Note: the PDK is modified. The flow below ran on ASAP7 with modified .lib files, in which the cells' delays, pin capacitances and power were randomly rescaled. The results are therefore not those of the original ASAP7. The other PDK files (.lef, .gds, wire RC) are unchanged.

### config.mk
export PLATFORM = asap7
export DESIGN_NAME = search_dispatch_flat
export DESIGN_NICKNAME = d
export VERILOG_FILES = /design/src/rtl/search_dispatch_if.sv /design/src/rtl/search_dispatch.sv /design/src/flat_wrapper.sv
export SDC_FILE = /design/constraint.sdc
export NUM_CORES = 1
export LEC_CHECK = 0
export ABC_AREA = 1
export CAP_MARGIN = 20
export CORE_MARGIN = 1
export CORE_UTILIZATION = 55
export CORNER = TC
export CTS_CLUSTER_SIZE = 14
export DETAILED_ROUTE_END_ITERATION = 12
export DONT_BUFFER_PORTS = 1
export GPL_ROUTABILITY_DRIVEN = 0
export PLACE_DENSITY_LB_ADDON = 0.2
export SYNTH_ARGS = -nofsm -noshare
export SYNTH_HDL_FRONTEND = slang
export SYNTH_SLANG_ARGS = --single-unit
export TC_NLDM_LIB_FILES = /design/modified/asap7sc7p5t_AO_RVT_TT_nldm_211120.lib /design/modified/asap7sc7p5t_INVBUF_RVT_TT_nldm_220122.lib /design/modified/asap7sc7p5t_OA_RVT_TT_nldm_211120.lib /design/modified/asap7sc7p5t_SIMPLE_RVT_TT_nldm_211120.lib /design/modified/asap7sc7p5t_SEQ_RVT_TT_nldm_220123.lib
### constraint.sdc
# times in ps, capacitances in fF
create_clock -name clk -period 290 [get_ports clk]
set_input_delay 58 -clock clk [delete_from_list [all_inputs] [get_ports clk]]
set_output_delay 58 -clock clk [all_outputs]
set_load 2 [all_outputs]
### src/rtl/search_dispatch_if.sv
// search_dispatch_if: request and result streams of the search front end.
//   in_valid/in_key/in_tag/in_ready        : tagged key lookups from the parser
//   out_valid/out_tag/out_found/out_result/
//   out_timeout/out_ready                  : in-order results to the consumer
// master = parser/consumer side, slave = search_dispatch.
interface search_dispatch_if #(
    parameter int TAG_W = 8
);
    logic             in_valid;
    logic [47:0]      in_key;
    logic [TAG_W-1:0] in_tag;
    logic             in_ready;
    logic             out_valid;
    logic [TAG_W-1:0] out_tag;
    logic             out_found;
    logic [15:0]      out_result;
    logic             out_timeout;
    logic             out_ready;

    modport master (
        output in_valid, in_key, in_tag, out_ready,
        input  in_ready, out_valid, out_tag, out_found, out_result, out_timeout
    );

    modport slave (
        input  in_valid, in_key, in_tag, out_ready,
        output in_ready, out_valid, out_tag, out_found, out_result, out_timeout
    );
endinterface

### src/rtl/search_dispatch.sv
// search_dispatch: lookup front end for the binary search table.
// Buffers tagged 48-bit key lookups in a DEPTH-entry FIFO, issues them one at
// a time over the table req/rdy/done handshake, and returns each result with
// its tag in push order through a valid/ready result register. A watchdog
// turns a lost tbl_done into a flagged miss after TIMEOUT cycles.
// Ports:
//   clk, reset   : clock, synchronous active-high reset
//   io (slave)   : request stream in, result stream out
//   tbl_req      : one-cycle lookup strobe; tbl_search holds the key
//   tbl_rdy      : table idle; tbl_done/tbl_found/tbl_result: completion
//   level        : FIFO occupancy; busy: FSM active or FIFO non-empty
module search_dispatch #(
    parameter int DEPTH   = 8,
    parameter int TAG_W   = 8,
    parameter int TIMEOUT = 2047
) (
    input  logic                       clk,
    input  logic                       reset,
    search_dispatch_if.slave           io,
    output logic                       tbl_req,
    output logic [47:0]                tbl_search,
    input  logic                       tbl_rdy,
    input  logic                       tbl_done,
    input  logic                       tbl_found,
    input  logic [15:0]                tbl_result,
    output logic [$clog2(DEPTH+1)-1:0] level,
    output logic                       busy
);
    localparam int PTR_W = $clog2(DEPTH);
    localparam int LVL_W = $clog2(DEPTH+1);
    localparam int CNT_W = $clog2(TIMEOUT+1);
    localparam int ENT_W = 48 + TAG_W;

    typedef enum logic [1:0] {IDLE, ISSUE, WAIT, HOLD} state_t;

    state_t             state_q;
    logic [PTR_W-1:0]   wr_ptr_q, wr_ptr_d, rd_ptr_q, rd_ptr_d;
    logic [LVL_W-1:0]   level_q, level_d;
    logic [ENT_W-1:0]   mem [DEPTH];
    logic [ENT_W-1:0]   head;
    logic [CNT_W-1:0]   cnt_q;
    logic [47:0]        tbl_search_q;
    logic [TAG_W-1:0]   tag_q;
    logic               tbl_req_q;
    logic               out_valid_q, out_found_q, out_timeout_q;
    logic [TAG_W-1:0]   out_tag_q;
    logic [15:0]        out_result_q;
    logic               push, pop, full;

    // Full is judged on the registered level only, so a pop in the same
    // cycle never opens room for a push.
    assign full = (level_q == LVL_W'(DEPTH));
    assign push = io.in_valid && !full;
    assign pop  = (state_q == IDLE) && (level_q != '0) && tbl_rdy;
    assign head = mem[rd_ptr_q];

    // ---------------- FIFO ----------------
    always_comb begin
        wr_ptr_d = wr_ptr_q;
        rd_ptr_d = rd_ptr_q;
        level_d  = level_q;
        if (push) wr_ptr_d = wr_ptr_q + PTR_W'(1);
        if (pop)  rd_ptr_d = rd_ptr_q + PTR_W'(1);
        case ({push, pop})
            2'b10:   level_d = level_q + LVL_W'(1);
            2'b01:   level_d = level_q - LVL_W'(1);
            default: level_d = level_q;
        endcase
    end

    always_ff @(posedge clk) begin
        if (reset) begin
            wr_ptr_q <= '0;
            rd_ptr_q <= '0;
            level_q  <= '0;
        end else begin
            wr_ptr_q <= wr_ptr_d;
            rd_ptr_q <= rd_ptr_d;
            level_q  <= level_d;
        end
    end

    // Storage needs no reset: pointers and level define what is valid.
    always_ff @(posedge clk) begin
        if (push) mem[wr_ptr_q] <= {io.in_key, io.in_tag};
    end

    // ---------------- dispatch FSM ----------------
    always_ff @(posedge clk) begin
        if (reset) begin
            state_q       <= IDLE;
            cnt_q         <= '0;
            tbl_search_q  <= '0;
            tag_q         <= '0;
            tbl_req_q     <= 1'b0;
            out_valid_q   <= 1'b0;
            out_tag_q     <= '0;
            out_found_q   <= 1'b0;
            out_result_q  <= '0;
            out_timeout_q <= 1'b0;
        end else begin
            tbl_req_q <= 1'b0;
            case (state_q)
                IDLE: begin
                    if (pop) begin
                        tbl_search_q <= head[ENT_W-1:TAG_W];
                        tag_q        <= head[TAG_W-1:0];
                        tbl_req_q    <= 1'b1;   // high for the ISSUE cycle only
                        state_q      <= ISSUE;
                    end
                end
                ISSUE: begin
                    cnt_q   <= '0;
                    state_q <= WAIT;
                end
                WAIT: begin
                    // done takes priority over an expiry in the same cycle
                    if (tbl_done) begin
                        out_valid_q   <= 1'b1;
                        out_tag_q     <= tag_q;
                        out_found_q   <= tbl_found;
                        out_result_q  <= tbl_found ? tbl_result : 16'h0;
                        out_timeout_q <= 1'b0;
                        state_q       <= HOLD;
                    end else if (cnt_q == CNT_W'(TIMEOUT-1)) begin
                        out_valid_q   <= 1'b1;
                        out_tag_q     <= tag_q;
                        out_found_q   <= 1'b0;
                        out_result_q  <= 16'h0;
                        out_timeout_q <= 1'b1;
                        state_q       <= HOLD;
                    end else begin
                        cnt_q <= cnt_q + CNT_W'(1);
                    end
                end
                HOLD: begin
                    if (io.out_ready) begin
                        out_valid_q <= 1'b0;
                        state_q     <= IDLE;
                    end
                end
                default: state_q <= IDLE;
            endcase
        end
    end

    assign io.in_ready    = !full;
    assign io.out_valid   = out_valid_q;
    assign io.out_tag     = out_tag_q;
    assign io.out_found   = out_found_q;
    assign io.out_result  = out_result_q;
    assign io.out_timeout = out_timeout_q;
    assign tbl_req        = tbl_req_q;
    assign tbl_search     = tbl_search_q;
    assign level          = level_q;
    assign busy           = (state_q != IDLE) || (level_q != '0);
endmodule

### src/flat_wrapper.sv
// flat-port wrapper written by rule: the top's interface ports become plain ports
module search_dispatch_flat 
#(
    parameter int DEPTH   = 8,
    parameter int TAG_W   = 8,
    parameter int TIMEOUT = 2047
)
  (clk, reset, tbl_req, tbl_search, tbl_rdy, tbl_done, tbl_found, tbl_result, level, busy, io_in_valid, io_in_key, io_in_tag, io_out_ready, io_in_ready, io_out_valid, io_out_tag, io_out_found, io_out_result, io_out_timeout);
  search_dispatch_if #(.TAG_W(TAG_W)) io_i ();
  input  logic clk;
  input  logic reset;
  output logic tbl_req;
  output logic [47:0] tbl_search;
  input  logic tbl_rdy;
  input  logic tbl_done;
  input  logic tbl_found;
  input  logic [15:0] tbl_result;
  output logic [$clog2(DEPTH+1)-1:0] level;
  output logic busy;
  input wire logic [$bits(io_i.in_valid)-1:0] io_in_valid;
  input wire logic [$bits(io_i.in_key)-1:0] io_in_key;
  input wire logic [$bits(io_i.in_tag)-1:0] io_in_tag;
  input wire logic [$bits(io_i.out_ready)-1:0] io_out_ready;
  output wire logic [$bits(io_i.in_ready)-1:0] io_in_ready;
  output wire logic [$bits(io_i.out_valid)-1:0] io_out_valid;
  output wire logic [$bits(io_i.out_tag)-1:0] io_out_tag;
  output wire logic [$bits(io_i.out_found)-1:0] io_out_found;
  output wire logic [$bits(io_i.out_result)-1:0] io_out_result;
  output wire logic [$bits(io_i.out_timeout)-1:0] io_out_timeout;
  assign io_i.in_valid = io_in_valid;
  assign io_i.in_key = io_in_key;
  assign io_i.in_tag = io_in_tag;
  assign io_i.out_ready = io_out_ready;
  assign io_in_ready = io_i.in_ready;
  assign io_out_valid = io_i.out_valid;
  assign io_out_tag = io_i.out_tag;
  assign io_out_found = io_i.out_found;
  assign io_out_result = io_i.out_result;
  assign io_out_timeout = io_i.out_timeout;
  search_dispatch #(.DEPTH(DEPTH), .TAG_W(TAG_W), .TIMEOUT(TIMEOUT)) u_core (.clk(clk), .reset(reset), .io(io_i), .tbl_req(tbl_req), .tbl_search(tbl_search), .tbl_rdy(tbl_rdy), .tbl_done(tbl_done), .tbl_found(tbl_found), .tbl_result(tbl_result), .level(level), .busy(busy));
endmodule
### asap7_excerpts/config.mk
# From asap7/config.mk (excerpt)
# A value set with ?= is a default, which the design's own settings replace.
export DONT_USE_CELLS          = *x1p*_ASAP7* *xp*_ASAP7*
export DONT_USE_CELLS          += SDF* ICG*
export IO_PLACER_H             ?= M4
export IO_PLACER_V             ?= M5
export PLACE_DENSITY ?= 0.60
export MIN_ROUTING_LAYER       ?= M2
export MIN_CLK_ROUTING_LAYER   ?= M4
export MAX_ROUTING_LAYER       ?= M7
### asap7_excerpts/tech.lef
# From asap7/lef/asap7_tech_1x_201209.lef (excerpt)
LAYER M2
  TYPE ROUTING ;
  DIRECTION HORIZONTAL ;
  WIDTH 0.018 ;
  PITCH 0.045 0.036 ;
END M2
LAYER M3
  TYPE ROUTING ;
  DIRECTION VERTICAL ;
  PITCH 0.036 ;
  WIDTH 0.018 ;
END M3
LAYER M4
  TYPE ROUTING ;
  DIRECTION HORIZONTAL ;
  PITCH 0.048 ;
  WIDTH 0.024 ;
END M4
LAYER M5
  TYPE ROUTING ;
  DIRECTION VERTICAL ;
  PITCH 0.048 ;
  WIDTH 0.024 ;
END M5
LAYER M6
  TYPE ROUTING ;
  DIRECTION HORIZONTAL ;
  PITCH 0.064 ;
  WIDTH 0.032 ;
END M6
LAYER M7
  TYPE ROUTING ;
  DIRECTION VERTICAL ;
  PITCH 0.064 ;
  WIDTH 0.032 ;
  TYPE ROUTING ;
  DIRECTION VERTICAL ;
END M7
# From asap7/lef/asap7sc7p5t_28_R_1x_220121a.lef (excerpt)
SITE asap7sc7p5t
  CLASS CORE ;
  SIZE 0.054 BY 0.270 ;
END asap7sc7p5t
### asap7_excerpts/setRC.tcl
# From asap7/setRC.tcl (excerpt)
# kohm/um and fF/um, for estimates until the routed wires are extracted.
set_layer_rc -layer M2 -resistance 4.62311E-02 -capacitance 1.84542E-01
set_layer_rc -layer M3 -resistance 3.63251E-02 -capacitance 1.53955E-01
set_layer_rc -layer M4 -resistance 2.03083E-02 -capacitance 1.89434E-01
set_layer_rc -layer M5 -resistance 1.93005E-02 -capacitance 1.71593E-01
set_layer_rc -layer M6 -resistance 1.18619E-02 -capacitance 1.76146E-01
set_layer_rc -layer M7 -resistance 1.25311E-02 -capacitance 1.47030E-01
set_wire_rc -signal -resistance 3.23151E-02 -capacitance 1.73323E-01
set_wire_rc -clock -resistance 5.13971E-02 -capacitance 1.44549E-01
### asap7_excerpts/modified/cells.lib
/* Modified .lib (not the original ASAP7 values) */
/* Excerpt of the modified library that the flow read. Cells: for some kinds of gate, the type with
   the most instances after synthesis of the first run. It also covers part of the worst setup path
   after synthesis of the first run. Delay tables are given for some arcs of that path, cut to the
   rows and columns near its slews and loads. Of an arc's conditions, only those that set its delay
   on the path are kept. Further tables are examples, with their first few index points only. All
   files have the units and conditions of the first. Other cells, attributes and tables are omitted.
   */
/* /design/modified/asap7sc7p5t_AO_RVT_TT_nldm_211120.lib (modified) */
library (asap7sc7p5t_AO_RVT_TT_nldm_211120) {
  delay_model : table_lookup;
  capacitive_load_unit (1,ff);
  leakage_power_unit : "1pW";
  time_unit : "1ps";
  voltage_unit : "1V";
  nom_voltage : 0.7;
  lu_table_template (delay_template_7x7_x1) {
    variable_1 : input_net_transition;
    variable_2 : total_output_net_capacitance;
  }
  cell (AO21x1_ASAP7_75t_R) {
    area : 0.08748;
    leakage_power () {
      value : 107.986;
    }
    pin (Y) {
      direction : output;
      function : "(A1 * A2) + (B)";
      max_capacitance : 46.08;
      timing () {
        related_pin : "A1";
        timing_sense : positive_unate;
        timing_type : combinational;
        cell_rise (delay_template_7x7_x1) {
          index_1 ("5, 10, 20");
          index_2 ("0.72, 1.44");
          values ( \
            "15.6505, 18.7223", \
            "16.6904, 19.7607", \
            "18.6007, 21.6742" \
          );
        }
      }
    }
    pin (A1) {
      direction : input;
      capacitance : 0.689471;
    }
    pin (A2) {
      direction : input;
      capacitance : 0.706825;
    }
    pin (B) {
      direction : input;
      capacitance : 0.707714;
    }
  }
}
/* /design/modified/asap7sc7p5t_INVBUF_RVT_TT_nldm_220122.lib (modified) */
library (asap7sc7p5t_INVBUF_RVT_TT_nldm_211120) {
  lu_table_template (delay_template_7x7_x1) {
    variable_1 : input_net_transition;
    variable_2 : total_output_net_capacitance;
  }
  cell (BUFx2_ASAP7_75t_R) {
    area : 0.0729;
    leakage_power () {
      value : 197.818;
    }
    pin (Y) {
      direction : output;
      function : "A";
      max_capacitance : 92.16;
      timing () {
        related_pin : "A";
        timing_sense : positive_unate;
        timing_type : combinational;
        cell_rise (delay_template_7x7_x1) {
          index_1 ("5, 10");
          index_2 ("1.44, 2.88");
          values ( \
            "18.6816, 22.3392", \
            "20.6426, 24.2234" \
          );
        }
      }
    }
    pin (A) {
      direction : input;
      capacitance : 0.662506;
    }
  }
  cell (INVx1_ASAP7_75t_R) {
    area : 0.04374;
    leakage_power () {
      value : 51.1588;
    }
    pin (Y) {
      direction : output;
      function : "!A";
      max_capacitance : 46.08;
      timing () {
        related_pin : "A";
        timing_sense : negative_unate;
        timing_type : combinational;
        cell_rise (delay_template_7x7_x1) {
          index_1 ("20, 40");
          index_2 ("0.72, 1.44");
          values ( \
            "15.7668, 20.7653", \
            "21.3383, 28.1501" \
          );
        }
      }
    }
    pin (A) {
      direction : input;
      capacitance : 0.595131;
    }
  }
}
/* /design/modified/asap7sc7p5t_OA_RVT_TT_nldm_211120.lib (modified) */
library (asap7sc7p5t_OA_RVT_TT_nldm_211120) {
  lu_table_template (delay_template_7x7_x1) {
    variable_1 : input_net_transition;
    variable_2 : total_output_net_capacitance;
  }
  power_lut_template (power_template_7x7_x1) {
    variable_1 : input_transition_time;
    variable_2 : total_output_net_capacitance;
  }
  cell (OAI21x1_ASAP7_75t_R) {
    area : 0.11664;
    leakage_power () {
      value : 184.912;
    }
    pin (Y) {
      direction : output;
      function : "(!A1 * !A2) + (!B)";
      max_capacitance : 46.08;
      timing () {
        related_pin : "A1";
        timing_sense : negative_unate;
        timing_type : combinational;
        cell_fall (delay_template_7x7_x1) {
          index_1 ("20, 40, 80");
          index_2 ("0.72, 1.44, 2.88");
          values ( \
            "7.53206, 9.35813, 12.5856", \
            "9.34524, 11.5792, 15.3794", \
            "11.7039, 14.6732, 19.5079" \
          );
        }
      }
      internal_power () {
        related_pin : "B";
        when : "(!A1 * A2)";
        rise_power (power_template_7x7_x1) {
          index_1 ("5, 10, 20");
          index_2 ("0.72, 1.44, 2.88");
          values ( \
            "0.299214, 0.302428, 0.307592", \
            "0.290499, 0.296319, 0.298434", \
            "0.286711, 0.288412, 0.295122" \
          );
        }
      }
    }
    pin (A1) {
      direction : input;
      capacitance : 1.37938;
    }
    pin (A2) {
      direction : input;
      capacitance : 1.1811;
    }
    pin (B) {
      direction : input;
      capacitance : 1.55086;
    }
  }
}
/* /design/modified/asap7sc7p5t_SIMPLE_RVT_TT_nldm_211120.lib (modified) */
library (asap7sc7p5t_SIMPLE_RVT_TT_nldm_211120) {
  lu_table_template (delay_template_7x7_x1) {
    variable_1 : input_net_transition;
    variable_2 : total_output_net_capacitance;
  }
  power_lut_template (power_template_7x7_x1) {
    variable_1 : input_transition_time;
    variable_2 : total_output_net_capacitance;
  }
  cell (AND2x2_ASAP7_75t_R) {
    area : 0.08748;
    leakage_power () {
      value : 194.722;
    }
    pin (Y) {
      direction : output;
      function : "(A * B)";
      max_capacitance : 92.16;
      timing () {
        related_pin : "A";
        timing_sense : positive_unate;
        timing_type : combinational;
        cell_rise (delay_template_7x7_x1) {
          index_1 ("5, 10");
          index_2 ("1.44, 2.88");
          values ( \
            "18.8367, 22.3102", \
            "20.0109, 23.4739" \
          );
        }
      }
    }
    pin (A) {
      direction : input;
      capacitance : 0.526825;
    }
    pin (B) {
      direction : input;
      capacitance : 0.573691;
    }
  }
  cell (FAx1_ASAP7_75t_R) {
    area : 0.20412;
    leakage_power () {
      value : 309.796;
    }
    pin (CON) {
      direction : output;
      function : "(!A * !B) + (!A * !CI) + (!B * !CI)";
      max_capacitance : 46.08;
    }
    pin (SN) {
      direction : output;
      function : "(A * B * !CI) + (A * !B * CI) + (!A * B * CI) + (!A * !B * !CI)";
      max_capacitance : 46.08;
      timing () {
        related_pin : "CON";
        timing_sense : negative_unate;
        timing_type : combinational_fall;
        when : "(A * B * !CI)";
        cell_fall (delay_template_7x7_x1) {
          index_1 ("20, 40, 80, 160");
          index_2 ("0.72, 1.44");
          values ( \
            "16.6761, 20.9486", \
            "21.7611, 27.5778", \
            "28.3473, 36.3525", \
            "36.6638, 47.5522" \
          );
        }
      }
    }
    pin (A) {
      direction : input;
      capacitance : 2.13754;
    }
    pin (B) {
      direction : input;
      capacitance : 2.33615;
    }
    pin (CI) {
      direction : input;
      capacitance : 1.74852;
    }
  }
  cell (NAND2x1_ASAP7_75t_R) {
    area : 0.08748;
    leakage_power () {
      value : 124.08;
    }
    pin (Y) {
      direction : output;
      function : "(!A) + (!B)";
      max_capacitance : 46.08;
    }
    pin (A) {
      direction : input;
      capacitance : 1.109;
    }
    pin (B) {
      direction : input;
      capacitance : 1.10917;
    }
  }
  cell (NAND3x1_ASAP7_75t_R) {
    area : 0.16038;
    pin (Y) {
      direction : output;
      function : "(!A) + (!B) + (!C)";
      max_capacitance : 46.08;
      timing () {
        related_pin : "C";
        timing_sense : negative_unate;
        timing_type : combinational;
        cell_rise (delay_template_7x7_x1) {
          index_1 ("20, 40, 80");
          index_2 ("0.72, 1.44, 2.88");
          values ( \
            "15.1544, 17.4322, 22.0449", \
            "20.5001, 23.1833, 27.838", \
            "28.3351, 31.9796, 38.1721" \
          );
        }
      }
    }
    pin (A) {
      direction : input;
      capacitance : 1.44881;
    }
    pin (B) {
      direction : input;
      capacitance : 1.41157;
    }
    pin (C) {
      direction : input;
      capacitance : 1.35296;
    }
  }
  cell (NOR2x1_ASAP7_75t_R) {
    area : 0.08748;
    leakage_power () {
      value : 81.2422;
    }
    pin (Y) {
      direction : output;
      function : "(!A * !B)";
      max_capacitance : 46.08;
      timing () {
        related_pin : "A";
        timing_sense : negative_unate;
        timing_type : combinational;
        cell_rise (delay_template_7x7_x1) {
          index_1 ("10, 20, 40");
          index_2 ("0.72, 1.44, 2.88");
          values ( \
            "8.93795, 11.2815, 15.886", \
            "10.9165, 13.5242, 18.1535", \
            "13.5547, 16.696, 22.1542" \
          );
        }
      }
      internal_power () {
        related_pin : "B";
        rise_power (power_template_7x7_x1) {
          index_1 ("5, 10");
          index_2 ("0.72, 1.44");
          values ( \
            "0.239485, 0.244179", \
            "0.231893, 0.239114" \
          );
        }
      }
    }
    pin (A) {
      direction : input;
      capacitance : 0.89121;
    }
    pin (B) {
      direction : input;
      capacitance : 0.90529;
    }
  }
  cell (OR3x1_ASAP7_75t_R) {
    area : 0.08748;
    leakage_power () {
      value : 139.289;
    }
    pin (Y) {
      direction : output;
      function : "(A) + (B) + (C)";
      max_capacitance : 46.08;
      timing () {
        related_pin : "A";
        timing_sense : positive_unate;
        timing_type : combinational;
        cell_rise (delay_template_7x7_x1) {
          index_1 ("5, 10");
          index_2 ("0.72, 1.44, 2.88");
          values ( \
            "10.9099, 13.4193, 18.1882", \
            "12.2839, 14.7886, 19.565" \
          );
        }
      }
    }
    pin (A) {
      direction : input;
      capacitance : 0.65066;
    }
    pin (B) {
      direction : input;
      capacitance : 0.608368;
    }
    pin (C) {
      direction : input;
      capacitance : 0.608683;
    }
  }
  cell (XOR2x2_ASAP7_75t_R) {
    area : 0.16038;
    leakage_power () {
      value : 320.655;
    }
    pin (Y) {
      direction : output;
      function : "(A * !B) + (!A * B)";
      max_capacitance : 92.16;
      timing () {
        related_pin : "A";
        timing_sense : positive_unate;
        timing_type : combinational;
        when : "!B";
        cell_rise (delay_template_7x7_x1) {
          index_1 ("5, 10, 20");
          index_2 ("1.44, 2.88");
          values ( \
            "16.798, 19.6469", \
            "17.6777, 20.5247", \
            "19.3088, 22.1425" \
          );
        }
      }
    }
    pin (A) {
      direction : input;
      capacitance : 1.19709;
    }
    pin (B) {
      direction : input;
      capacitance : 1.26364;
    }
  }
}
/* /design/modified/asap7sc7p5t_SEQ_RVT_TT_nldm_220123.lib (modified) */
library (asap7sc7p5t_SEQ_RVT_TT_nldm_220123) {
  lu_table_template (delay_template_7x7) {
    variable_1 : input_net_transition;
    variable_2 : total_output_net_capacitance;
  }
  power_lut_template (passive_power_template_7x1) {
    variable_1 : input_transition_time;
  }
  cell (DFFHQNx1_ASAP7_75t_R) {
    area : 0.2916;
    leakage_power () {
      value : 181.492;
    }
    pin (QN) {
      direction : output;
      function : "IQN";
      max_capacitance : 46.08;
      timing () {
        related_pin : "CLK";
        timing_sense : non_unate;
        timing_type : rising_edge;
        cell_fall (delay_template_7x7) {
          index_1 ("5, 10, 20");
          index_2 ("1.44, 2.88, 5.76");
          values ( \
            "43.541, 50.6926, 61.3792", \
            "45.0352, 52.1875, 62.8744", \
            "47.8499, 55.0007, 65.6903" \
          );
        }
      }
    }
    pin (CLK) {
      direction : input;
      capacitance : 0.43201;
      internal_power () {
        when : "(!D * !QN)";
        fall_power (passive_power_template_7x1) {
          index_1 ("5, 10");
          values ( \
            "0.614006, 0.610333" \
          );
        }
      }
    }
    pin (D) {
      direction : input;
      capacitance : 0.508528;
    }
    ff (IQN,IQNN) {
      clocked_on : "CLK";
      next_state : "!D";
    }
  }
}
# results with the modified .lib
; Use of the excerpt's cells after synthesis of the first run
[synth_cells_by_type]
columns = cell, n, area_um2
row1 = DFFHQNx1, 555, 161.838
row2 = OAI21x1, 484, 56.454
row3 = NOR2x1, 456, 39.891
row4 = NAND2x1, 360, 31.493
row5 = AO21x1, 231, 20.208
row6 = INVx1, 206, 9.010
row7 = BUFx2, 162, 11.810
row8 = AND2x2, 73, 6.386
row9 = NAND3x1, 12, 1.925
row10 = OR3x1, 5, 0.437
row11 = XOR2x2, 4, 0.642
row12 = FAx1, 1, 0.204
row13 = types not in the excerpt (18), 392, 41.815
row14 = total, 2941, 382.113

; Slew, load and delay along the worst setup path after synthesis of the first run
; OpenSTA, ideal clock, no wires.
[synth_launch]
path_type = reg2reg
launch_clock_arrival_ps = 0.0
[synth_path_arcs]
columns = cell, pins, edges, input_transition_ps, fanout, load_fF, arc_delay_ps
row1 = DFFHQNx1, CLK->QN, rise->fall, 0.0, 5, 4.94, 56.8
row2 = NAND3x1, C->Y, fall->rise, 41.2, 2, 1.86, 24.8
row3 = OAI21x1, A2->Y, rise->fall, 26.7, 9, 11.17, 31.0
row4 = NAND2x1, B->Y, fall->rise, 52.8, 3, 3.45, 27.6
row5 = INVx2, A->Y, rise->fall, 33.0, 2, 2.65, 20.5
row6 = FAx1, CI->CON, fall->rise, 22.3, 2, 1.70, 37.9
row7 = FAx1, CON->SN, rise->fall, 66.1, 1, 0.59, 24.8
row8 = INVx1, A->Y, fall->rise, 39.2, 1, 1.38, 27.3
row9 = OAI21x1, A1->Y, rise->fall, 31.0, 1, 0.89, 9.0
row10 = NOR2x1, A->Y, fall->rise, 17.3, 1, 0.51, 9.6
[synth_capture]
arrival_ps = 269.4
required_time_ps = 275.1
slack_ps = 5.7

# results with the modified .lib
==> run metrics, run 1 <==
run status complete, but fails checks; violations in the final reports setup timing; R2R depth 6; clock-pin slew on the worst setup and hold paths between 15 and 20 ps; Static Leak 442 nW; CTS tree built; setup repair after global routing missed its margin true; Area growth syn-to-layout 9.62%; Setup Total Neg Slack -42.8 ps; area of the placeable core 689 um^2; average detailed-routed wire length per instance 2.32 um; number of cells on the critical path 6; post-detailed-routing wire length 7790 um; gate count of the mapped netlist 2941; final worst-path setup slack -8.33 ps; sum of buffers and inverters on the critical path 2; number of diodes added for antenna fixing 0; Largest stage delay, worst path 78 ps; number of top-level pins 161; Post-Syn Nets around 3000; post-detailed-route count of antenna-violating nets 0; CP Data Arrival Time ~400 ps; Avg Inst Size Synth between 0.1 and 0.15 um^2; Area contributors post-synth DFFHQNx1, OAI21x1, NOR2x1, NAND2x1, AO21x1; count of final setup violators 9; P per Cell Area 24200 mW/mm^2; fraction of layout instances using a drive strength above 1 22.5%; floorplan die area 804 um^2; number of distinct library cell variants in the gate-level netlist after synthesis 30; timing-limited maximum frequency 3.35 GHz; Buffers on Ports 0; final-report hold violation count 0; clock network latency to the later pin of the worst-skew pair 114 ps; placement-stage cell area approximately 380 um^2; critical path's top delay family flip-flops; worst hold path depth 4; Root Buffer BUFx8; via density per instance 7.37; ordered cell list for the critical path INVx1 > OR3x1 > NOR2x2 > BUFx10 > NOR2x1 > AO21x1; standard-cell rows 97; cell with the largest stage delay on the worst path DFFHQNx1; DPL Wire Length 4920 um; max-cap viol count 0; top fanout value on the critical path 42; count of placed standard cells in the final layout, fillers left out approximately 3400; first drt pass iteration count 4; post-route total power a little over 0.01 W; pin count of the biggest net entering global routing 71; routed vias between 20000 and 25000; number of buffers added by the clock tree synthesis step 45; combined area of all synthesized cells 382 um^2; minimum clock period after layout 298 ps; post-synthesis sequential element count ~560; area leader, netlist DFFHQNx1; largest vdd supply drop 0.00973 V; startpoint class of the critical path flip-flop; data required time of the critical path between 300 and 400 ps; yosys warns 1; maximum number of buffers from clock root to sink 3; global routing usage summed across all routing layers 11.5%; fin nets 3181; element type at the critical path end flip-flop; worst hold-check slack 5.22 ps; post-synth top area share roughly 42%; Final Cycle Share 103%; final routed DRC violation total 0; Hold WC Path Type in -> reg; worst slew pin tran roughly 200 ps; global route overflow 0; clk_skew roughly 12 ps; Max-slew headroom ~36%; Setup Crit Path Kind reg -> reg; Die X about 28 um; initial core utilization 55.5%; first-pass GRT wire length 12000 um; initial DRC count 280; H-tree Lvls 2; portion of the post-synthesis area used by sequential elements 42.4%; clk sinks about 560; chip height 28.4 um; vias in the first global route 22800; number of placed cells counting well taps between 3000 and 4000; post-route cell area 419 um^2; final-report max-slew violation count 0
power breakdown:
group	total, W	internal, W	switching [W]
sequential	0.00457	0.00390	0.000665
combinational	0.00304	0.00142	0.00161
clock	0.00253	0.00170	0.000828
registers in the layout, summed over array words and instances (netlist names), 2 cells and up:
signal / count
u_core.tbl_search: 48
u_core.tag_q: 8
u_core.mem: 448
u_core.cnt_q: 11
u_core.rd_ptr_q: 3
u_core.io.out_result: 16
u_core.state_q: 2
u_core.level: 4
u_core.wr_ptr_q: 3
u_core.io.out_tag: 8
repair_timing:
item | in CTS | in global routing
gates resized for setup | 16 | 29
endpoints found under the hold margin | 504 | 5
hold buffers | 253 | 4
gates cloned | 0 | 2
pin swaps | 1 | 5
endpoints found under the setup margin | 6 | 121
setup buffers | 5 | 7
kinds of logic after synthesis:
kind of cell               Yosys count  synth area share [%]
adders and majority gates            1                0.0534
buffers and inverters              474                  8.09
AOI/OAI and AO/OA                  966                  27.3
and+or+nand+nor                    941                  22.0
xor gates and xnor gates             4                 0.168
DFF                                555                  42.4
routing by layer:
layer	routed length, um	track usage [%]	up-vias
M5	131	1.59	0
M4	718	2.18	147
M6	0	0	0
M2	3100	28.1	13700
M3	3840	24.0	1116
M7	0	0	-
M1	-	-	9748
final timing paths:
path	slack, ps	startpoint	end
worst min-delay path	5	io_in_key[17]	u_core.mem[6][25]
worst max register to register	-8	u_core.wr_ptr_q[2]	u_core.mem[2][0]
worst max-delay path	-8	u_core.wr_ptr_q[2]	u_core.mem[2][0]
worst min register to register	43	u_core.mem[1][31]	u_core.mem[1][31]
through the flow:
| stage | setup WS [ps] | util [%] |
|---|---|---|
| 5_1_grt | -13.4 | 60.8 |
| 6_report | -8.33 | 60.8 |
| 3_5_place_dp | 7.54 | 55.4 |
| 2_1_floorplan | 5.70 | - |
| 4_1_cts | -8.04 | 60.4 |
| 3_3_place_gp | 11.5 | 55.4 |
cell usage after synthesis (all sizes together):
library cell / n
FA: 1
OAI21: 484
AND4: 1
NAND2: 361
OA211: 56
OR4: 1
NOR2: 460
BUF: 257
AND3: 19
XOR2: 4
NAND3: 12
OA21: 118
AOI211: 1
OR3: 5
AO21: 231
INV: 217
AOI21: 75
DFFHQN: 555
AOI221: 1
NOR3: 9
AND2: 73
placed cells by master, fill, tap and decap left out, types with 12 or more instances in the layout:
master and instances:
OAI21x1 484, INVx1 210, BUFx6f 49, NAND2x1 358, DFFHQNx1 552, BUFx3 41
BUFx10 12, AOI21x1 75, AO21x1 231, NAND3x1 12, AND2x2 72, AND3x1 19
OA211x2 56, BUFx16f 42, NOR2x1 455, OA21x2 118, BUFx2 257
cell type report:
type,instances,area [um^2]
fillers,3501,270
flip-flops and latches,555,162
repair buffers,370,34.6
clock buffers,47,14.3
clock inverters,11,0.831
multi-input cells,1912,190
inverters,217,10.0
well taps,243,7.09
worst min-delay path: stages:
cell and delay (ps):
BUFx2 17, BUFx2 33, NAND2x1 17, OAI21x1 6
Note: power is estimated with default switching activity, not from simulation.
==> run 2, diff against run 1 <==
--- a/config.mk
+++ b/config.mk
@@ -15,6 +15,7 @@
 export DONT_BUFFER_PORTS = 1
 export GPL_ROUTABILITY_DRIVEN = 0
 export PLACE_DENSITY_LB_ADDON = 0.2
+export SETUP_SLACK_MARGIN = 50.0
 export SYNTH_ARGS = -nofsm -noshare
 export SYNTH_HDL_FRONTEND = slang
 export SYNTH_SLANG_ARGS = --single-unit
# results with the modified .lib
==> run 2 against run 1 <==
The flow still finishes with violations (setup timing). Combinational power up 30%. Cell area is 14% higher. First-iteration DRC count rose by 61%. Global-route usage grew 3.2 points. Sequential share of layout area shrank 4.6 points. Largest cell class unchanged.
==> run metrics, run 2 (synthesis gave the netlist of run 1 again) <==
post-route total power 0.0110 W (was 0.0101 W); CP Launch Point u_core.level[2] (was u_core.wr_ptr_q[2]); max-cap viol count 0 (unchanged); most common cell after layout, fill and taps aside DFFHQNx1 (unchanged); final worst-path setup slack -17.2 ps (was -8.33 ps); commonest cells after routing, fill and taps aside DFFHQNx1, OAI21x1, NOR2x1, AO21x1, NAND2x2 (was DFFHQNx1, OAI21x1, NOR2x1, NAND2x1, BUFx2); standard-cell rows 97 (unchanged); Hold WC Path Type in -> reg (unchanged); violations in the final reports setup timing (unchanged); Root Buffer BUFx8 (unchanged); fin nets 3321 (was 3181); final-report max-slew violation count 0 (unchanged); maximum number of buffers from clock root to sink 3 (unchanged); P per Cell Area 23200 mW/mm^2 (was 24200 mW/mm^2); worst hold path depth 4 (unchanged); flip-flop count of the largest register, all copies and words added 448 (unchanged); clock network latency to the later pin of the worst-skew pair 113 ps (was 114 ps); run status complete, but fails checks (unchanged); final routed DRC violation total 0 (unchanged); Max-slew headroom 38.9% (was 36.2%); CTS tree built (unchanged); chip height 28.4 um (unchanged); filler instances 3111 (was 3501); clk_skew 12.6 ps (was 11.9 ps); Final Cycle Share 106% (was 103%); clk sinks 555 (unchanged); average detailed-routed wire length per instance 3.01 um (was 2.32 um); area of the placeable core 689 um^2 (unchanged); Static Leak 631 nW (was 442 nW); element type at the critical path end flip-flop (unchanged); largest vdd supply drop 0.0134 V (was 0.00973 V); clock-pin slew on the worst setup and hold paths 14 ps (was 16 ps); first-pass GRT wire length 14600 um (was 12000 um); global route overflow 0 (unchanged); pin count of the biggest net entering global routing 55 (was 71); post-detailed-routing wire length 10500 um (was 7790 um); data required time of the critical path 390 ps (about the same); register with the highest flop count u_core.mem (unchanged); floorplan die area 804 um^2 (unchanged); worst hold-check slack 8.74 ps (was 5.22 ps); WHS Endpoint u_core.mem[0][52] (was u_core.mem[6][25]); Setup Crit Path Kind reg -> reg (unchanged); final-report hold violation count 0 (unchanged); setup slack on the worst flop-to-flop path -17 ps (was -8 ps); capture instance of the worst register-to-register path u_core.mem[2][49] (was u_core.mem[2][0]); combined flip-flop and latch cell area 162 um^2 (about the same); initial DRC count 451 (was 280); count of final setup violators 168 (was 9); worst slew pin tran 196 ps (was 204 ps); number of top-level pins 161 (unchanged); Die X 28.4 um (unchanged); H-tree Lvls 2 (unchanged); routed vias 27700 (was 24700); top fanout value on the critical path 6 (was 42); CP Data Arrival Time 408 ps (was 399 ps); number of buffers added by the clock tree synthesis step 45 (unchanged); Worst Hold Launch io_in_key[44] (was io_in_key[17]); initial core utilization 55.5% (unchanged); startpoint class of the critical path flip-flop (unchanged); first drt pass iteration count 4 (unchanged); Finished Core Util 69.1% (was 60.8%); global routing usage summed across all routing layers 14.8% (was 11.5%); minimum clock period after layout 307 ps (was 298 ps); Area growth syn-to-layout 24.5% (was 9.62%); Buffers on Ports 0 (unchanged); post-detailed-route count of antenna-violating nets 0 (unchanged); multi-input gate area in the final layout 206 um^2 (was 190 um^2); reg-to-reg startpoint u_core.level[2] (was u_core.wr_ptr_q[2]); setup repair after global routing missed its margin true (unchanged); fraction of layout instances using a drive strength above 1 34.0% (was 22.5%); vias in the first global route 24400 (was 22800); Setup Total Neg Slack -939 ps (was -42.8 ps); number of diodes added for antenna fixing 0 (unchanged); via density per instance 7.91 (was 7.37); DPL Wire Length 4740 um (was 4920 um); timing-limited maximum frequency 3.25 GHz (was 3.35 GHz); R2R depth 11 (was 6)
## run 2: cell count changes in the layout (fill, tap and decap cells not counted), moves of 4 or more
| cell | before | now |
|---|---|---|
| BUFx16f | 42 | 71 |
| BUFx6f | 49 | 80 |
| NAND2x2 | 3 | 220 |
| BUFx10 | 12 | 8 |
| BUFx8 | 5 | 9 |
| BUFx2 | 257 | 209 |
| NOR2x2 | 5 | 55 |
| BUFx12f | 4 | 106 |
| BUFx4f | 2 | 15 |
| INVx1 | 210 | 217 |
| BUFx24 | 2 | 7 |
| NOR2x1 | 455 | 406 |
| NAND2x1 | 358 | 142 |
## run 2: power breakdown
part	internal, W	switching, W	leakage [nW]
combinational	0.00206	0.00190	501
sequential	0.00390	0.000691	98.1
clock	0.00163	0.000831	32.0
## run 2: worst max-delay path by stage
| stage | to | slack [ps] | cells after the start |
|---|---|---|---|
| after floorplan | u_core.level[1] | 8 | 8 |
| after global placement | u_core.level[2] | 20 | 11 |
| after detailed placement | u_core.level[2] | 16 | 11 |
| after CTS | busy | -20 | 5 |
| after global routing | busy | -25 | 5 |
| final | u_core.mem[2][49] | -17 | 11 |
## run 2: area by class of cell
cell class | count | area share [%]
clock inverter | 19 | 0.184
multi-input combinational | 1914 | 43.3
timing repair buffer | 507 | 16.0
sequential | 555 | 34.0
inverter | 217 | 2.12
timing repair inverter | 1 | 0.0245
clock buffer | 45 | 2.88
tap | 243 | 1.49
## run 2: metrics by stage
| stage | instances | worst slack (ps) | instance area [um^2] |
|---|---|---|---|
| global route | 3501 | -24.5 | 476 |
| global placement | 3003 | 20.1 | 380 |
| finish | 3501 | -17.2 | 476 |
| detailed placement | 3003 | 16.5 | 380 |
| floorplan | 2941 | 7.59 | 383 |
| CTS | 3444 | -19.8 | 459 |
## run 2: critical path, cell delays in order (launching register included)
cell and delay, ps:
DFFHQNx1 48, BUFx3 26, BUFx3 21, NAND3x1 14, OAI21x1 14, BUFx6f 27, NOR2x2 27, BUFx6f 33
BUFx6f 23, BUFx12f 19, NOR2x2 10, AO21x1 21
## run 2: what timing repair did
action                                  4_1_cts  5_1_grt
cloned                                      107       36
pin swaps                                    74       18
gates resized for setup                     475      189
endpoints found under the hold margin       505        0
hold buffers                                209        0
setup buffers                                61       21
endpoints found under the setup margin      613      628
## run 2: layer usage
layer	GRT usage, %	up-vias	routed length [um]
M1	-	10000	-
M2	35.1	15400	3570
M3	31.2	2044	5290
M4	3.33	224	1450
M5	2.00	4	219
M6	0	2	2
M7	0	-	1
